This run uses the ASAP7 PDK with modified .lib files. The gates' delay, capacitance and power values were changed, so the results differ from those of the original ASAP7. The other PDK files (.lef, .gds, wire RC) are unchanged.

`src/rtl/lcd_frame_sequencer.sv`:
```
// Frame sequencer for the PmodCLS character LCD: sends clear/home escape plus
// three ASCII digits over the spi_interface byte handshake, on change or refresh.
`timescale 1ns/1ps

module lcd_frame_sequencer #(
  parameter int REFRESH_DIV = 10000000,
  parameter int SS_SETUP    = 16,
  parameter int BYTE_GAP    = 4000,
  parameter int TIMEOUT     = 65535
) (
  input  logic       CLK,
  input  logic       RST,
  input  logic       enable,
  input  logic [7:0] digit_s,
  input  logic [7:0] digit_d,
  input  logic [7:0] digit_j,
  input  logic       end_transmission,
  output logic       begin_transmission,
  output logic [7:0] send_data,
  output logic       slave_select,
  output logic       busy,
  output logic       frame_done,
  output logic [7:0] frame_count,
  output logic       error
);

  localparam logic [2:0] IDLE  = 3'd0;
  localparam logic [2:0] SETUP = 3'd1;
  localparam logic [2:0] LOAD  = 3'd2;
  localparam logic [2:0] WAIT  = 3'd3;
  localparam logic [2:0] GAP   = 3'd4;
  localparam logic [2:0] HOLD  = 3'd5;
  localparam logic [2:0] DONE  = 3'd6;

  logic [2:0]  state;
  logic [31:0] timer;
  logic [31:0] refresh_cnt;
  logic [2:0]  byte_idx;
  logic [23:0] snap;
  logic [23:0] last_shown;
  logic        shown_valid;
  logic        refresh_pend;
  logic        refresh_tick;
  logic        trigger;
  logic        frame_start;
  logic [7:0]  frame_byte;

  assign refresh_tick = (refresh_cnt == 32'd0);
  assign trigger      = enable &&
                        (!shown_valid || refresh_pend ||
                         ({digit_s, digit_d, digit_j} != last_shown));
  assign frame_start  = (state == IDLE) && trigger;

  // NOTE: every variable assigned in always_comb gets a default first, so no
  // path through the case can leave it holding a value (which infers a latch).
  always_comb begin
    frame_byte = 8'h00;
    case (byte_idx)
      3'd0:    frame_byte = 8'h1B;
      3'd1:    frame_byte = 8'h5B;
      3'd2:    frame_byte = 8'h6A;
      3'd3:    frame_byte = snap[23:16];
      3'd4:    frame_byte = snap[15:8];
      3'd5:    frame_byte = snap[7:0];
      default: ;
    endcase
  end

  // A tick coinciding with a frame start wins, so that refresh is not lost.
  always_ff @(posedge CLK or posedge RST) begin
    if (RST) begin
      refresh_cnt  <= 32'(REFRESH_DIV - 1);
      refresh_pend <= 1'b0;
    end else begin
      if (refresh_tick) refresh_cnt <= 32'(REFRESH_DIV - 1);
      else              refresh_cnt <= refresh_cnt - 32'd1;
      if (refresh_tick)     refresh_pend <= 1'b1;
      else if (frame_start) refresh_pend <= 1'b0;
    end
  end

  // NOTE: sequential state uses non-blocking assignments only, so every
  // register samples pre-edge values regardless of statement order.
  always_ff @(posedge CLK or posedge RST) begin
    if (RST) begin
      state              <= IDLE;
      timer              <= 32'd0;
      byte_idx           <= 3'd0;
      snap               <= 24'd0;
      last_shown         <= 24'd0;
      shown_valid        <= 1'b0;
      begin_transmission <= 1'b0;
      send_data          <= 8'h00;
      slave_select       <= 1'b1;
      busy               <= 1'b0;
      frame_done         <= 1'b0;
      frame_count        <= 8'd0;
      error              <= 1'b0;
    end else begin
      begin_transmission <= 1'b0;
      frame_done         <= 1'b0;
      case (state)
        IDLE: begin
          if (trigger) begin
            snap         <= {digit_s, digit_d, digit_j};
            byte_idx     <= 3'd0;
            timer        <= 32'(SS_SETUP);
            slave_select <= 1'b0;
            busy         <= 1'b1;
            state        <= SETUP;
          end
        end
        SETUP, GAP: begin
          if (timer <= 32'd1) begin
            begin_transmission <= 1'b1;
            send_data          <= frame_byte;
            state              <= LOAD;
          end else begin
            timer <= timer - 32'd1;
          end
        end
        LOAD: begin
          // The begin cycle itself counts as the first waited cycle.
          timer <= 32'(TIMEOUT - 1);
          state <= WAIT;
        end
        WAIT: begin
          if (end_transmission) begin
            if (byte_idx == 3'd5) begin
              timer <= 32'(SS_SETUP);
              state <= HOLD;
            end else begin
              byte_idx <= byte_idx + 3'd1;
              timer    <= 32'(BYTE_GAP);
              state    <= GAP;
            end
          end else if (timer <= 32'd1) begin
            // Abandon the frame; clearing shown_valid forces a retry.
            error        <= 1'b1;
            slave_select <= 1'b1;
            shown_valid  <= 1'b0;
            busy         <= 1'b0;
            state        <= IDLE;
          end else begin
            timer <= timer - 32'd1;
          end
        end
        HOLD: begin
          if (timer <= 32'd1) begin
            slave_select <= 1'b1;
            frame_done   <= 1'b1;
            frame_count  <= frame_count + 8'd1;
            last_shown   <= snap;
            shown_valid  <= 1'b1;
            state        <= DONE;
          end else begin
            timer <= timer - 32'd1;
          end
        end
        DONE: begin
          busy  <= 1'b0;
          state <= IDLE;
        end
        default: state <= IDLE;
      endcase
    end
  end

endmodule

```
`config.mk`:
```
export PLATFORM = asap7
export DESIGN_NAME = lcd_frame_sequencer
export DESIGN_NICKNAME = d
export VERILOG_FILES = /design/src/rtl/lcd_frame_sequencer.sv
export SDC_FILE = /design/constraint.sdc
export NUM_CORES = 1
export LEC_CHECK = 0
export BC_NLDM_LIB_FILES = /design/modified/asap7sc7p5t_AO_RVT_FF_nldm_211120.lib /design/modified/asap7sc7p5t_INVBUF_RVT_FF_nldm_220122.lib /design/modified/asap7sc7p5t_OA_RVT_FF_nldm_211120.lib /design/modified/asap7sc7p5t_SIMPLE_RVT_FF_nldm_211120.lib /design/modified/asap7sc7p5t_SEQ_RVT_FF_nldm_220123.lib
export BUFFER_PORTS_ARGS = -buffer_cell BUFx2_ASAP7_75t_R
export CORE_MARGIN = 1
export CORE_UTILIZATION = 35
export CORNER = BC
export DETAILED_ROUTE_END_ITERATION = 10
export SYNTH_ARGS = -nofsm -noshare
export SYNTH_HDL_FRONTEND = slang
export SYNTH_SLANG_ARGS = --single-unit
```
`constraint.sdc`:
```
# times in ps, capacitances in fF
create_clock -name CLK -period 345 [get_ports CLK]
set_input_delay 0 -clock CLK [delete_from_list [all_inputs] [get_ports CLK]]
set_output_delay 0 -clock CLK [all_outputs]
set_load 1 [all_outputs]
```
`asap7_excerpts/config.mk`:
```
# Some lines of asap7/config.mk
# A value set with ?= is a default, which the design's own settings replace.
export DONT_USE_CELLS          = *x1p*_ASAP7* *xp*_ASAP7*
export DONT_USE_CELLS          += SDF* ICG*
export IO_PLACER_H             ?= M4
export IO_PLACER_V             ?= M5
export MIN_ROUTING_LAYER       ?= M2
export MIN_CLK_ROUTING_LAYER   ?= M4
export MAX_ROUTING_LAYER       ?= M7
```
`asap7_excerpts/tech.lef`:
```
# Some lines of asap7/lef/asap7_tech_1x_201209.lef
LAYER M2
  TYPE ROUTING ;
  DIRECTION HORIZONTAL ;
  WIDTH 0.018 ;
  PITCH 0.045 0.036 ;
END M2
LAYER M3
  TYPE ROUTING ;
  DIRECTION VERTICAL ;
  PITCH 0.036 ;
  WIDTH 0.018 ;
END M3
LAYER M4
  TYPE ROUTING ;
  DIRECTION HORIZONTAL ;
  PITCH 0.048 ;
  WIDTH 0.024 ;
END M4
LAYER M5
  TYPE ROUTING ;
  DIRECTION VERTICAL ;
  PITCH 0.048 ;
  WIDTH 0.024 ;
END M5
LAYER M6
  TYPE ROUTING ;
  DIRECTION HORIZONTAL ;
  PITCH 0.064 ;
  WIDTH 0.032 ;
END M6
LAYER M7
  TYPE ROUTING ;
  DIRECTION VERTICAL ;
  PITCH 0.064 ;
  WIDTH 0.032 ;
  TYPE ROUTING ;
  DIRECTION VERTICAL ;
END M7
# Some lines of asap7/lef/asap7sc7p5t_28_R_1x_220121a.lef
SITE asap7sc7p5t
  CLASS CORE ;
  SIZE 0.054 BY 0.270 ;
END asap7sc7p5t
```
`asap7_excerpts/setRC.tcl`:
```
# Some lines of asap7/setRC.tcl
# Resistance in kohm and capacitance in fF, per um of wire. Final timing uses extracted values instead.
set_layer_rc -layer M2 -resistance 4.62311E-02 -capacitance 1.84542E-01
set_layer_rc -layer M3 -resistance 3.63251E-02 -capacitance 1.53955E-01
set_layer_rc -layer M4 -resistance 2.03083E-02 -capacitance 1.89434E-01
set_layer_rc -layer M5 -resistance 1.93005E-02 -capacitance 1.71593E-01
set_layer_rc -layer M6 -resistance 1.18619E-02 -capacitance 1.76146E-01
set_layer_rc -layer M7 -resistance 1.25311E-02 -capacitance 1.47030E-01
set_wire_rc -signal -resistance 3.23151E-02 -capacitance 1.73323E-01
set_wire_rc -clock -resistance 5.13971E-02 -capacitance 1.44549E-01
```
`asap7_excerpts/modified/cells.lib`:
```
/* modified .lib (not the original values) */
/* Excerpt of the modified library that the flow read. It holds, for a selection of cell families,
   the type with the most instances after synthesis. Some cells of the worst setup path after
   synthesis are included. Some of that path's arcs have their delay table, with only the index
   points near the path's slews and loads. Where several tables fit an arc's edges, the slowest sets
   its delay; tables that set no delay on this path are left out. The other tables are samples, cut
   to their first index points. Units and nominal conditions, the same in each file, are given once.
   Other cells, attributes and tables are omitted. */
/* /design/modified/asap7sc7p5t_AO_RVT_FF_nldm_211120.lib (modified) */
library (asap7sc7p5t_AO_RVT_FF_nldm_211120) {
  delay_model : table_lookup;
  capacitive_load_unit (1,ff);
  leakage_power_unit : "1pW";
  time_unit : "1ps";
  voltage_unit : "1V";
  input_threshold_pct_fall : 50;
  input_threshold_pct_rise : 50;
  nom_voltage : 0.77;
  output_threshold_pct_fall : 50;
  output_threshold_pct_rise : 50;
  slew_lower_threshold_pct_fall : 10;
  slew_lower_threshold_pct_rise : 10;
  slew_upper_threshold_pct_fall : 90;
  slew_upper_threshold_pct_rise : 90;
  lu_table_template (delay_template_7x7_x1) {
    variable_1 : input_net_transition;
    variable_2 : total_output_net_capacitance;
  }
  cell (AO221x1_ASAP7_75t_R) {
    area : 0.1458;
    pin (Y) {
      direction : output;
      function : "(A1 * A2) + (B1 * B2) + (C)";
      timing () {
        related_pin : "C";
        timing_sense : positive_unate;
        timing_type : combinational;
        when : "(A1 * !A2 * B1 * !B2)";
        cell_fall (delay_template_7x7_x1) {
          index_1 ("10, 20, 40");
          index_2 ("1.44, 2.88");
          values ( \
            "32.5751, 38.202", \
            "35.5526, 41.1885", \
            "40.6959, 46.4575" \
          );
        }
      }
    }
    pin (A1) {
      direction : input;
      capacitance : 0.59257;
    }
    pin (A2) {
      direction : input;
      capacitance : 0.55394;
    }
    pin (B1) {
      direction : input;
      capacitance : 0.644592;
    }
    pin (B2) {
      direction : input;
      capacitance : 0.607472;
    }
    pin (C) {
      direction : input;
      capacitance : 0.603886;
    }
  }
  cell (AOI21x1_ASAP7_75t_R) {
    area : 0.11664;
    leakage_power () {
      value : 67.8658;
    }
    pin (Y) {
      direction : output;
      function : "(!A1 * !B) + (!A2 * !B)";
    }
    pin (A1) {
      direction : input;
      capacitance : 1.40096;
    }
    pin (A2) {
      direction : input;
      capacitance : 1.23144;
    }
    pin (B) {
      direction : input;
      capacitance : 1.40303;
    }
  }
}
/* /design/modified/asap7sc7p5t_INVBUF_RVT_FF_nldm_220122.lib (modified) */
library (asap7sc7p5t_INVBUF_RVT_FF_nldm_211120) {
  lu_table_template (delay_template_7x7_x1) {
    variable_1 : input_net_transition;
    variable_2 : total_output_net_capacitance;
  }
  cell (BUFx2_ASAP7_75t_R) {
    area : 0.0729;
    leakage_power () {
      value : 80.8901;
    }
    pin (Y) {
      direction : output;
      function : "A";
    }
    pin (A) {
      direction : input;
      capacitance : 0.779007;
    }
  }
  cell (BUFx3_ASAP7_75t_R) {
    area : 0.08748;
    pin (Y) {
      direction : output;
      function : "A";
      timing () {
        related_pin : "A";
        timing_sense : positive_unate;
        timing_type : combinational;
        cell_fall (delay_template_7x7_x1) {
          index_1 ("10, 20");
          index_2 ("5.76, 11.52");
          values ( \
            "17.0238, 21.5354", \
            "19.9242, 24.4479" \
          );
        }
      }
    }
    pin (A) {
      direction : input;
      capacitance : 0.936243;
    }
  }
  cell (INVx1_ASAP7_75t_R) {
    area : 0.04374;
    leakage_power () {
      value : 31.9639;
    }
    pin (Y) {
      direction : output;
      function : "!A";
      timing () {
        related_pin : "A";
        timing_sense : negative_unate;
        timing_type : combinational;
        cell_rise (delay_template_7x7_x1) {
          index_1 ("5, 10");
          index_2 ("0.72, 1.44, 2.88");
          values ( \
            "4.63325, 6.39499, 9.84474", \
            "5.95176, 7.89517, 11.3294" \
          );
        }
      }
    }
    pin (A) {
      direction : input;
      capacitance : 0.96404;
    }
  }
}
/* /design/modified/asap7sc7p5t_OA_RVT_FF_nldm_211120.lib (modified) */
library (asap7sc7p5t_OA_RVT_FF_nldm_211120) {
  lu_table_template (delay_template_7x7_x1) {
    variable_1 : input_net_transition;
    variable_2 : total_output_net_capacitance;
  }
  power_lut_template (power_template_7x7_x1) {
    variable_1 : input_transition_time;
    variable_2 : total_output_net_capacitance;
  }
  cell (OA21x2_ASAP7_75t_R) {
    area : 0.10206;
    leakage_power () {
      value : 106.554;
    }
    pin (Y) {
      direction : output;
      function : "(A1 * B) + (A2 * B)";
      internal_power () {
        related_pin : "B";
        when : "(!A1 * A2)";
        rise_power (power_template_7x7_x1) {
          index_1 ("5, 10");
          index_2 ("1.44, 2.88");
          values ( \
            "0.179091, 0.187379", \
            "0.174225, 0.181962" \
          );
        }
      }
    }
    pin (A1) {
      direction : input;
      capacitance : 0.803864;
    }
    pin (A2) {
      direction : input;
      capacitance : 0.843037;
    }
    pin (B) {
      direction : input;
      capacitance : 0.827217;
    }
  }
  cell (OAI21x1_ASAP7_75t_R) {
    area : 0.11664;
    pin (Y) {
      direction : output;
      function : "(!A1 * !A2) + (!B)";
      timing () {
        related_pin : "B";
        timing_sense : negative_unate;
        timing_type : combinational;
        when : "(!A1 * A2)";
        cell_rise (delay_template_7x7_x1) {
          index_1 ("10, 20");
          index_2 ("0.72, 1.44, 2.88");
          values ( \
            "6.17429, 7.57292, 9.8889", \
            "8.03485, 9.93724, 12.9632" \
          );
        }
      }
    }
    pin (A1) {
      direction : input;
      capacitance : 1.61097;
    }
    pin (A2) {
      direction : input;
      capacitance : 1.4026;
    }
    pin (B) {
      direction : input;
      capacitance : 1.79256;
    }
  }
}
/* /design/modified/asap7sc7p5t_SIMPLE_RVT_FF_nldm_211120.lib (modified) */
library (asap7sc7p5t_SIMPLE_RVT_FF_nldm_250407) {
  lu_table_template (delay_template_7x7) {
    variable_1 : input_net_transition;
    variable_2 : total_output_net_capacitance;
  }
  power_lut_template (power_template_7x7) {
    variable_1 : input_transition_time;
    variable_2 : total_output_net_capacitance;
  }
  cell (AND2x2_ASAP7_75t_R) {
    area : 0.08748;
    cell_leakage_power : 96.8729;
    leakage_power () {
      value : 96.8729;
    }
    pin (Y) {
      direction : output;
      function : "(A * B)";
    }
    pin (A) {
      direction : input;
      capacitance : 0.672977;
    }
    pin (B) {
      direction : input;
      capacitance : 0.686643;
    }
  }
  cell (AND3x1_ASAP7_75t_R) {
    area : 0.08748;
    pin (Y) {
      direction : output;
      function : "(A * B * C)";
      timing () {
        related_pin : "C";
        timing_sense : positive_unate;
        timing_type : combinational;
        cell_rise (delay_template_7x7) {
          index_1 ("5, 10");
          index_2 ("0.72, 1.44");
          values ( \
            "15.2496, 17.5681", \
            "15.8456, 18.1598" \
          );
        }
      }
    }
    pin (A) {
      direction : input;
      capacitance : 0.777453;
    }
    pin (B) {
      direction : input;
      capacitance : 0.728812;
    }
    pin (C) {
      direction : input;
      capacitance : 0.768046;
    }
  }
  cell (NAND2x1_ASAP7_75t_R) {
    area : 0.08748;
    cell_leakage_power : 83.9762;
    leakage_power () {
      value : 83.9762;
    }
    pin (Y) {
      direction : output;
      function : "(!A) + (!B)";
    }
    pin (A) {
      direction : input;
      capacitance : 1.2732;
    }
    pin (B) {
      direction : input;
      capacitance : 1.27505;
    }
  }
  cell (NAND2x2_ASAP7_75t_R) {
    area : 0.1458;
    pin (Y) {
      direction : output;
      function : "(!A) + (!B)";
      timing () {
        related_pin : "B";
        timing_sense : negative_unate;
        timing_type : combinational;
        cell_fall (delay_template_7x7) {
          index_1 ("20, 40, 80");
          index_2 ("1.44, 2.88");
          values ( \
            "9.65648, 12.7358", \
            "11.5481, 15.6624", \
            "13.4164, 18.7589" \
          );
        }
      }
    }
    pin (A) {
      direction : input;
      capacitance : 2.47693;
    }
    pin (B) {
      direction : input;
      capacitance : 2.62168;
    }
  }
  cell (NOR2x1_ASAP7_75t_R) {
    area : 0.08748;
    cell_leakage_power : 41.2856;
    leakage_power () {
      value : 41.2856;
    }
    pin (Y) {
      direction : output;
      function : "(!A * !B)";
      timing () {
        related_pin : "A";
        timing_sense : negative_unate;
        timing_type : combinational;
        cell_rise (delay_template_7x7) {
          index_1 ("5, 10, 20");
          index_2 ("0.72, 1.44");
          values ( \
            "5.76612, 7.3715", \
            "6.80184, 8.45846", \
            "8.13618, 10.1113" \
          );
        }
      }
    }
    pin (A) {
      direction : input;
      capacitance : 1.06765;
    }
    pin (B) {
      direction : input;
      capacitance : 1.08211;
    }
  }
  cell (OR3x1_ASAP7_75t_R) {
    area : 0.08748;
    cell_leakage_power : 82.9996;
    leakage_power () {
      value : 82.9996;
    }
    pin (Y) {
      direction : output;
      function : "(A) + (B) + (C)";
      timing () {
        related_pin : "A";
        timing_sense : positive_unate;
        timing_type : combinational;
        cell_rise (delay_template_7x7) {
          index_1 ("5, 10");
          index_2 ("0.72, 1.44");
          values ( \
            "8.58756, 10.3768", \
            "9.79729, 11.5888" \
          );
        }
      }
    }
    pin (A) {
      direction : input;
      capacitance : 0.738675;
    }
    pin (B) {
      direction : input;
      capacitance : 0.692901;
    }
    pin (C) {
      direction : input;
      capacitance : 0.730283;
    }
  }
  cell (TIEHIx1_ASAP7_75t_R) {
    area : 0.04374;
    cell_leakage_power : 1.27132;
    leakage_power () {
      value : 1.27132;
    }
    pin (H) {
      direction : output;
      function : "1";
    }
  }
  cell (XNOR2x2_ASAP7_75t_R) {
    area : 0.16038;
    cell_leakage_power : 202.218;
    leakage_power () {
      value : 202.218;
    }
    pin (Y) {
      direction : output;
      function : "(A * B) + (!A * !B)";
      timing () {
        related_pin : "A";
        timing_sense : non_unate;
        timing_type : combinational;
        cell_rise (delay_template_7x7) {
          index_1 ("5, 10");
          index_2 ("1.44, 2.88");
          values ( \
            "21.7721, 24.1528", \
            "22.9852, 25.3717" \
          );
        }
      }
      internal_power () {
        related_pin : "B";
        rise_power (power_template_7x7) {
          index_1 ("5, 10");
          index_2 ("1.44, 2.88, 5.76");
          values ( \
            "1.17876, 1.19736, 1.21315", \
            "1.1675, 1.18499, 1.20174" \
          );
        }
      }
    }
    pin (A) {
      direction : input;
      capacitance : 1.39609;
    }
    pin (B) {
      direction : input;
      capacitance : 1.3085;
    }
  }
}
/* /design/modified/asap7sc7p5t_SEQ_RVT_FF_nldm_220123.lib (modified) */
library (asap7sc7p5t_SEQ_RVT_FF_nldm_220123) {
  lu_table_template (delay_template_7x7) {
    variable_1 : input_net_transition;
    variable_2 : total_output_net_capacitance;
  }
  power_lut_template (passive_power_template_7x1) {
    variable_1 : input_transition_time;
  }
  cell (DFFASRHQNx1_ASAP7_75t_R) {
    area : 0.37908;
    leakage_power () {
      value : 232.619;
    }
    pin (QN) {
      direction : output;
      function : "IQN";
      timing () {
        related_pin : "CLK";
        timing_sense : non_unate;
        timing_type : rising_edge;
        cell_rise (delay_template_7x7) {
          index_1 ("5, 10");
          index_2 ("1.44, 2.88, 5.76, 11.52");
          values ( \
            "35.2139, 40.2857, 48.7056, 63.0284", \
            "36.5409, 41.6151, 50.0332, 64.3882" \
          );
        }
      }
    }
    pin (CLK) {
      direction : input;
      capacitance : 0.573593;
      internal_power () {
        when : "(!D * !RESETN * !SETN * !QN)";
        rise_power (passive_power_template_7x1) {
          index_1 ("5, 10, 20");
          values ( \
            "0.30774, 0.303287, 0.298974" \
          );
        }
      }
    }
    pin (D) {
      direction : input;
      capacitance : 0.710709;
    }
    pin (RESETN) {
      direction : input;
      capacitance : 0.915316;
    }
    pin (SETN) {
      direction : input;
      capacitance : 1.32748;
    }
    ff (IQN,IQNN) {
      clear : "!SETN";
      clocked_on : "CLK";
      next_state : "!D";
      preset : "!RESETN";
    }
  }
}
```
Results with the modified .lib:
---- Cells and area after synthesis, for the excerpt's cell types ----
instances and area
  cell                           number  total area (um2)
  DFFASRHQNx1                    141     53.450
  AND2x2                         62      5.424
  OA21x2                         57      5.817
  INVx1                          54      2.362
  XNOR2x2                        49      7.859
  NAND2x1                        48      4.199
  AND3x1                         46      4.024
  AOI21x1                        40      4.666
  BUFx2                          18      1.312
  OR3x1                          17      1.487
  OAI21x1                        15      1.750
  NOR2x1                         15      1.312
  AO221x1                        7       1.021
  BUFx3                          6       0.525
  NAND2x2                        3       0.437
  TIEHIx1                        1       0.044
  types not in the excerpt (27)  144     17.423
  all cells                      723     113.112

---- Cell delays on the worst setup path before layout ----
OpenSTA, ideal clock, no wires.
launch
  kind .................................... register to register
  launch clock arrival .................... 0.0 ps
arc by arc
  cell         arc        transitions   input transition (ps)  fanout  load (fF)  arc delay (ps)  arrival at the output (ps)
  DFFASRHQNx1  CLK -> QN  rise -> rise  0.0                    5       5.13       45.5            45.5
  AND4x1       A -> Y     rise -> rise  35.0                   6       5.22       35.9            81.5
  AND4x1       C -> Y     rise -> rise  32.6                   1       0.77       22.3            103.7
  AND3x1       C -> Y     rise -> rise  9.8                    1       0.94       16.5            120.2
  BUFx3        A -> Y     rise -> rise  9.4                    9       9.27       19.5            139.7
  NAND2x2      B -> Y     rise -> fall  20.3                   2       2.12       11.1            150.8
  AO21x1       B -> Y     fall -> fall  14.2                   1       0.94       23.3            174.1
  BUFx3        A -> Y     fall -> fall  11.2                   9       6.91       18.3            192.4
  AO221x1      C -> Y     fall -> fall  13.8                   1       1.79       35.1            227.5
  OAI21x1      B -> Y     fall -> rise  18.8                   1       0.71       7.8             235.2
end of the path
  arrival ................................. 235.2 ps
  required time ........................... 331.6 ps
  setup slack ............................. 96.4 ps

Results with the modified .lib:
==> impl_metrics.env <==
export IMPL_outcome="complete, no violations"
export IMPL_synth_top_area_share=0.473
export IMPL_period_share=0.849
export IMPL_cts_setup_buffers=0
export IMPL_dieArea_um2=399
export IMPL_wl_m4_um=133
export IMPL_cap_violations=0
export IMPL_dp_hpwl_mm=1.60
export IMPL_num_vias=7901
export IMPL_crit_type="reg -> reg"
export IMPL_start_util=0.354
export IMPL_p_comb_frac=0.492
export IMPL_whs_ps=2.68
export IMPL_drive_gt1_frac=0.404
export IMPL_power_density_mw_per_mm2=22600
export IMPL_cts_max_path_buffers=2
export IMPL_gp_congestion=0.539
export IMPL_yosys_area_top_type="DFFASRHQNx1"
export IMPL_cp_cell_sequence="AND4x1 > AND4x1 > AND3x1 > NAND2x2 > AO21x1 > AO221x1 > OAI21x1"
export IMPL_p_sw_frac=0.460
export IMPL_syn_cell_area_um2=113
export IMPL_firstDrtPassIters=4
export IMPL_maxSlewHeadroom=0.414
export IMPL_ant_nets=0
export IMPL_grt_overflow=0
export IMPL_die_h_um=20.0
export IMPL_vdd_drop_max_mv=6.25
export IMPL_grt_pass1_vias=7471
export IMPL_crit_start="timer[5]$_DFFE_PP0P_"
export IMPL_p_leak_nw=78.3
export IMPL_most_common_layout_cells="BUFx2 (181), DFFASRHQNx1 (141), TIEHIx1 (141)"
export IMPL_fill_cells=1524
export IMPL_syn_area_per_cell_um2=0.156
export IMPL_ys_ff_latch=141
export IMPL_wl_m3_mm=1.22
export IMPL_cts_tree="built"
export IMPL_synth_top_cells_by_area="DFFASRHQNx1 (47%), XNOR2x2 (6.9%), OA21x2 (5.1%)"
export IMPL_ctsHtreeMaxLevel=4
export IMPL_rsz0062_at_grt="false"
export IMPL_coreArea_um2=319
export IMPL_syn_to_final_growth_pct=24.3
export IMPL_fin_nets=1073
export IMPL_routed_wl_mm=2.31
export IMPL_tightest_slew_ps=188
export IMPL_portBuffers=48
export IMPL_synth_distinct_cells=43
export IMPL_syn_inst=723
export IMPL_num_io_pins=49
export IMPL_final_setup_viol_count=0
export IMPL_fp_dieW_um=20.0
export IMPL_r2r_start="timer[5]$_DFFE_PP0P_"
export IMPL_grtUsageTotal=0.0711
export IMPL_wl_m2_um=903
export IMPL_drtIter0Drc=197
export IMPL_grt_pass1_wl_mm=3.69
export IMPL_rows=66
export IMPL_cts_clk_slew_worst_paths_ps=15
export IMPL_ys_seq_area_frac=0.473
export IMPL_fin_util=0.440
export IMPL_wl_per_cell_um=1.94
export IMPL_fin_crit_ps=293
export IMPL_max_stage_delay_ps=49
export IMPL_synthFlopType="DFFASRHQNx1"
export IMPL_cp_required_ps=398
export IMPL_endpoint_kind="flop"
export IMPL_drc_errors=0
export IMPL_drv_slew=0
export IMPL_power_total_w=0.00317
export IMPL_sequentialPowerShare=0.306
export IMPL_cp_start_kind="flop"
export IMPL_vias_per_cell=6.64
export IMPL_p_sw_w=0.00146
export IMPL_cts_made_buffers=17
export IMPL_async_flop_share=1.00
export IMPL_hold_class="in -> async"
export IMPL_crit_path_frequent_cell="AND4x1"
export IMPL_path_max_fanout=9
export IMPL_internal_power_w=0.00171
export IMPL_finalClockSkew_ps=7.30
export IMPL_final_common_cell="BUFx2"
export IMPL_hold_viol=0
export IMPL_clkLatencyLatePin_ps=70
export IMPL_antenna_cells=0
export IMPL_grt_start_max_net_pins=53
export IMPL_slowest_stage="DFFASRHQNx1"
export IMPL_cts_root_buffer="BUFx4"
export IMPL_pwr_share_clk=0.202
export IMPL_ys_warnings_count=1
export IMPL_arrival_ps=346
export IMPL_max_freq_ghz=3.42
export IMPL_setup_tns_final_ps=0
export IMPL_clock_sinks=141
-- routing by layer --
layer  part of all wire  global-route usage  up-vias
M4                0.058              0.0200       52
M1                    -                   -     3023
M2                 0.39               0.157     4526
M3                 0.53               0.151      300
M7                    0                   0        -
M5                0.024              0.0171        0
M6                    0                   0        0
-- stage by stage --
step / area, µm² / worst slack, ps / std cells
global route: 141 / 43.8 / 1190
finish: 141 / 52.2 / 1190
floorplan: 119 / 96.4 / 863
detailed placement: 125 / 60.1 / 1025
CTS: 141 / 54.4 / 1190
global placement: 125 / 62.7 / 1025
-- cells by family after synthesis --
kind of cell | after synthesis | share of synthesized area
buffers and inverters | 83 | 0.0423
other | 1 | 0.000387
DFF | 141 | 0.473
and+or+nand+nor | 263 | 0.229
xor gates and xnor gates | 50 | 0.0709
AOI/OAI and AO/OA | 185 | 0.184
-- cell type report --
class                           instances  area (µm²)  share of cell area
Multi-Input combinational cell        498        54.8               0.390
Inverter                               55        2.45              0.0174
Tie cell                              141        6.17              0.0439
Sequential cell                       141        53.5               0.380
Tap cell                              132        3.85              0.0274
Clock buffer                           23        4.65              0.0331
Clock inverter                          9       0.991             0.00705
Timing Repair Buffer                  191        14.2               0.101
-- sequential cells by signal (all words and copies together), names as in the netlist, 3 cells and up --
register / count
snap: 24
last_shown: 24
byte_idx: 3
refresh_cnt: 32
frame_count: 8
timer: 32
send_data: 8
state: 3
-- worst max-delay path, delay by kind of cell, from the launching register on --
family	cells	cell delay (ps)
and+or+nand+nor	4	118
AOI/OAI and AO/OA	3	102
DFF	1	49
-- synth_stat cells, types with 2 or more instances --
master       count
OAI21x1         15
NAND2x2          3
OA22x2           2
AO221x1          7
AND5x2           5
BUFx3            6
AND4x2           3
NAND2x1         48
OR2x2            9
AO22x1           5
BUFx4f           2
DFFASRHQNx1    141
BUFx6f           2
AND5x1           4
OA211x2          4
AND2x2          62
OAI22x1         15
AO21x1          31
AND4x1          28
NAND3x1          5
NAND3x2          2
NOR2x1          15
OR5x1            2
AOI21x1         40
AO32x1           3
OR3x1           17
BUFx2           18
INVx1           54
AND3x1          46
XNOR2x2         49
AOI211x1         3
OA21x2          57
OR4x1           10
-- worst paths after layout --
path	to	slack (ps)	cells after the start
max	send_data[3]$_DFFE_PP0P_	52	7
min	refresh_cnt[10]$_DFF_PP1_	3	5
max reg2reg	send_data[3]$_DFFE_PP0P_	52	7
min reg2reg	timer[31]$_DFFE_PP0P_	37	1
max in group asynchronous	slave_select$_DFFE_PP1P_	263	5
min in group CLK	state[0]$_DFFE_PP0P_	3	6
-- power by group through the flow --
| stage | Sequential (W) | Clock (W) | Combinational [W] |
|---|---|---|---|
| floorplan | 0.000930 | 0 | 0.00136 |
| global placement | 0.000980 | 0 | 0.00147 |
| detailed placement | 0.000980 | 0 | 0.00147 |
| CTS | 0.000972 | 0.000648 | 0.00156 |
| global route | 0.000987 | 0.000667 | 0.00163 |
| finish | 0.000971 | 0.000640 | 0.00156 |
-- repair_timing --
action,CTS,global route
hold buffers,133,0
gates resized for setup,0,0
endpoints found under the hold margin,94,0
endpoints found under the setup margin,0,0
Power figures use the tool's default switching activity.
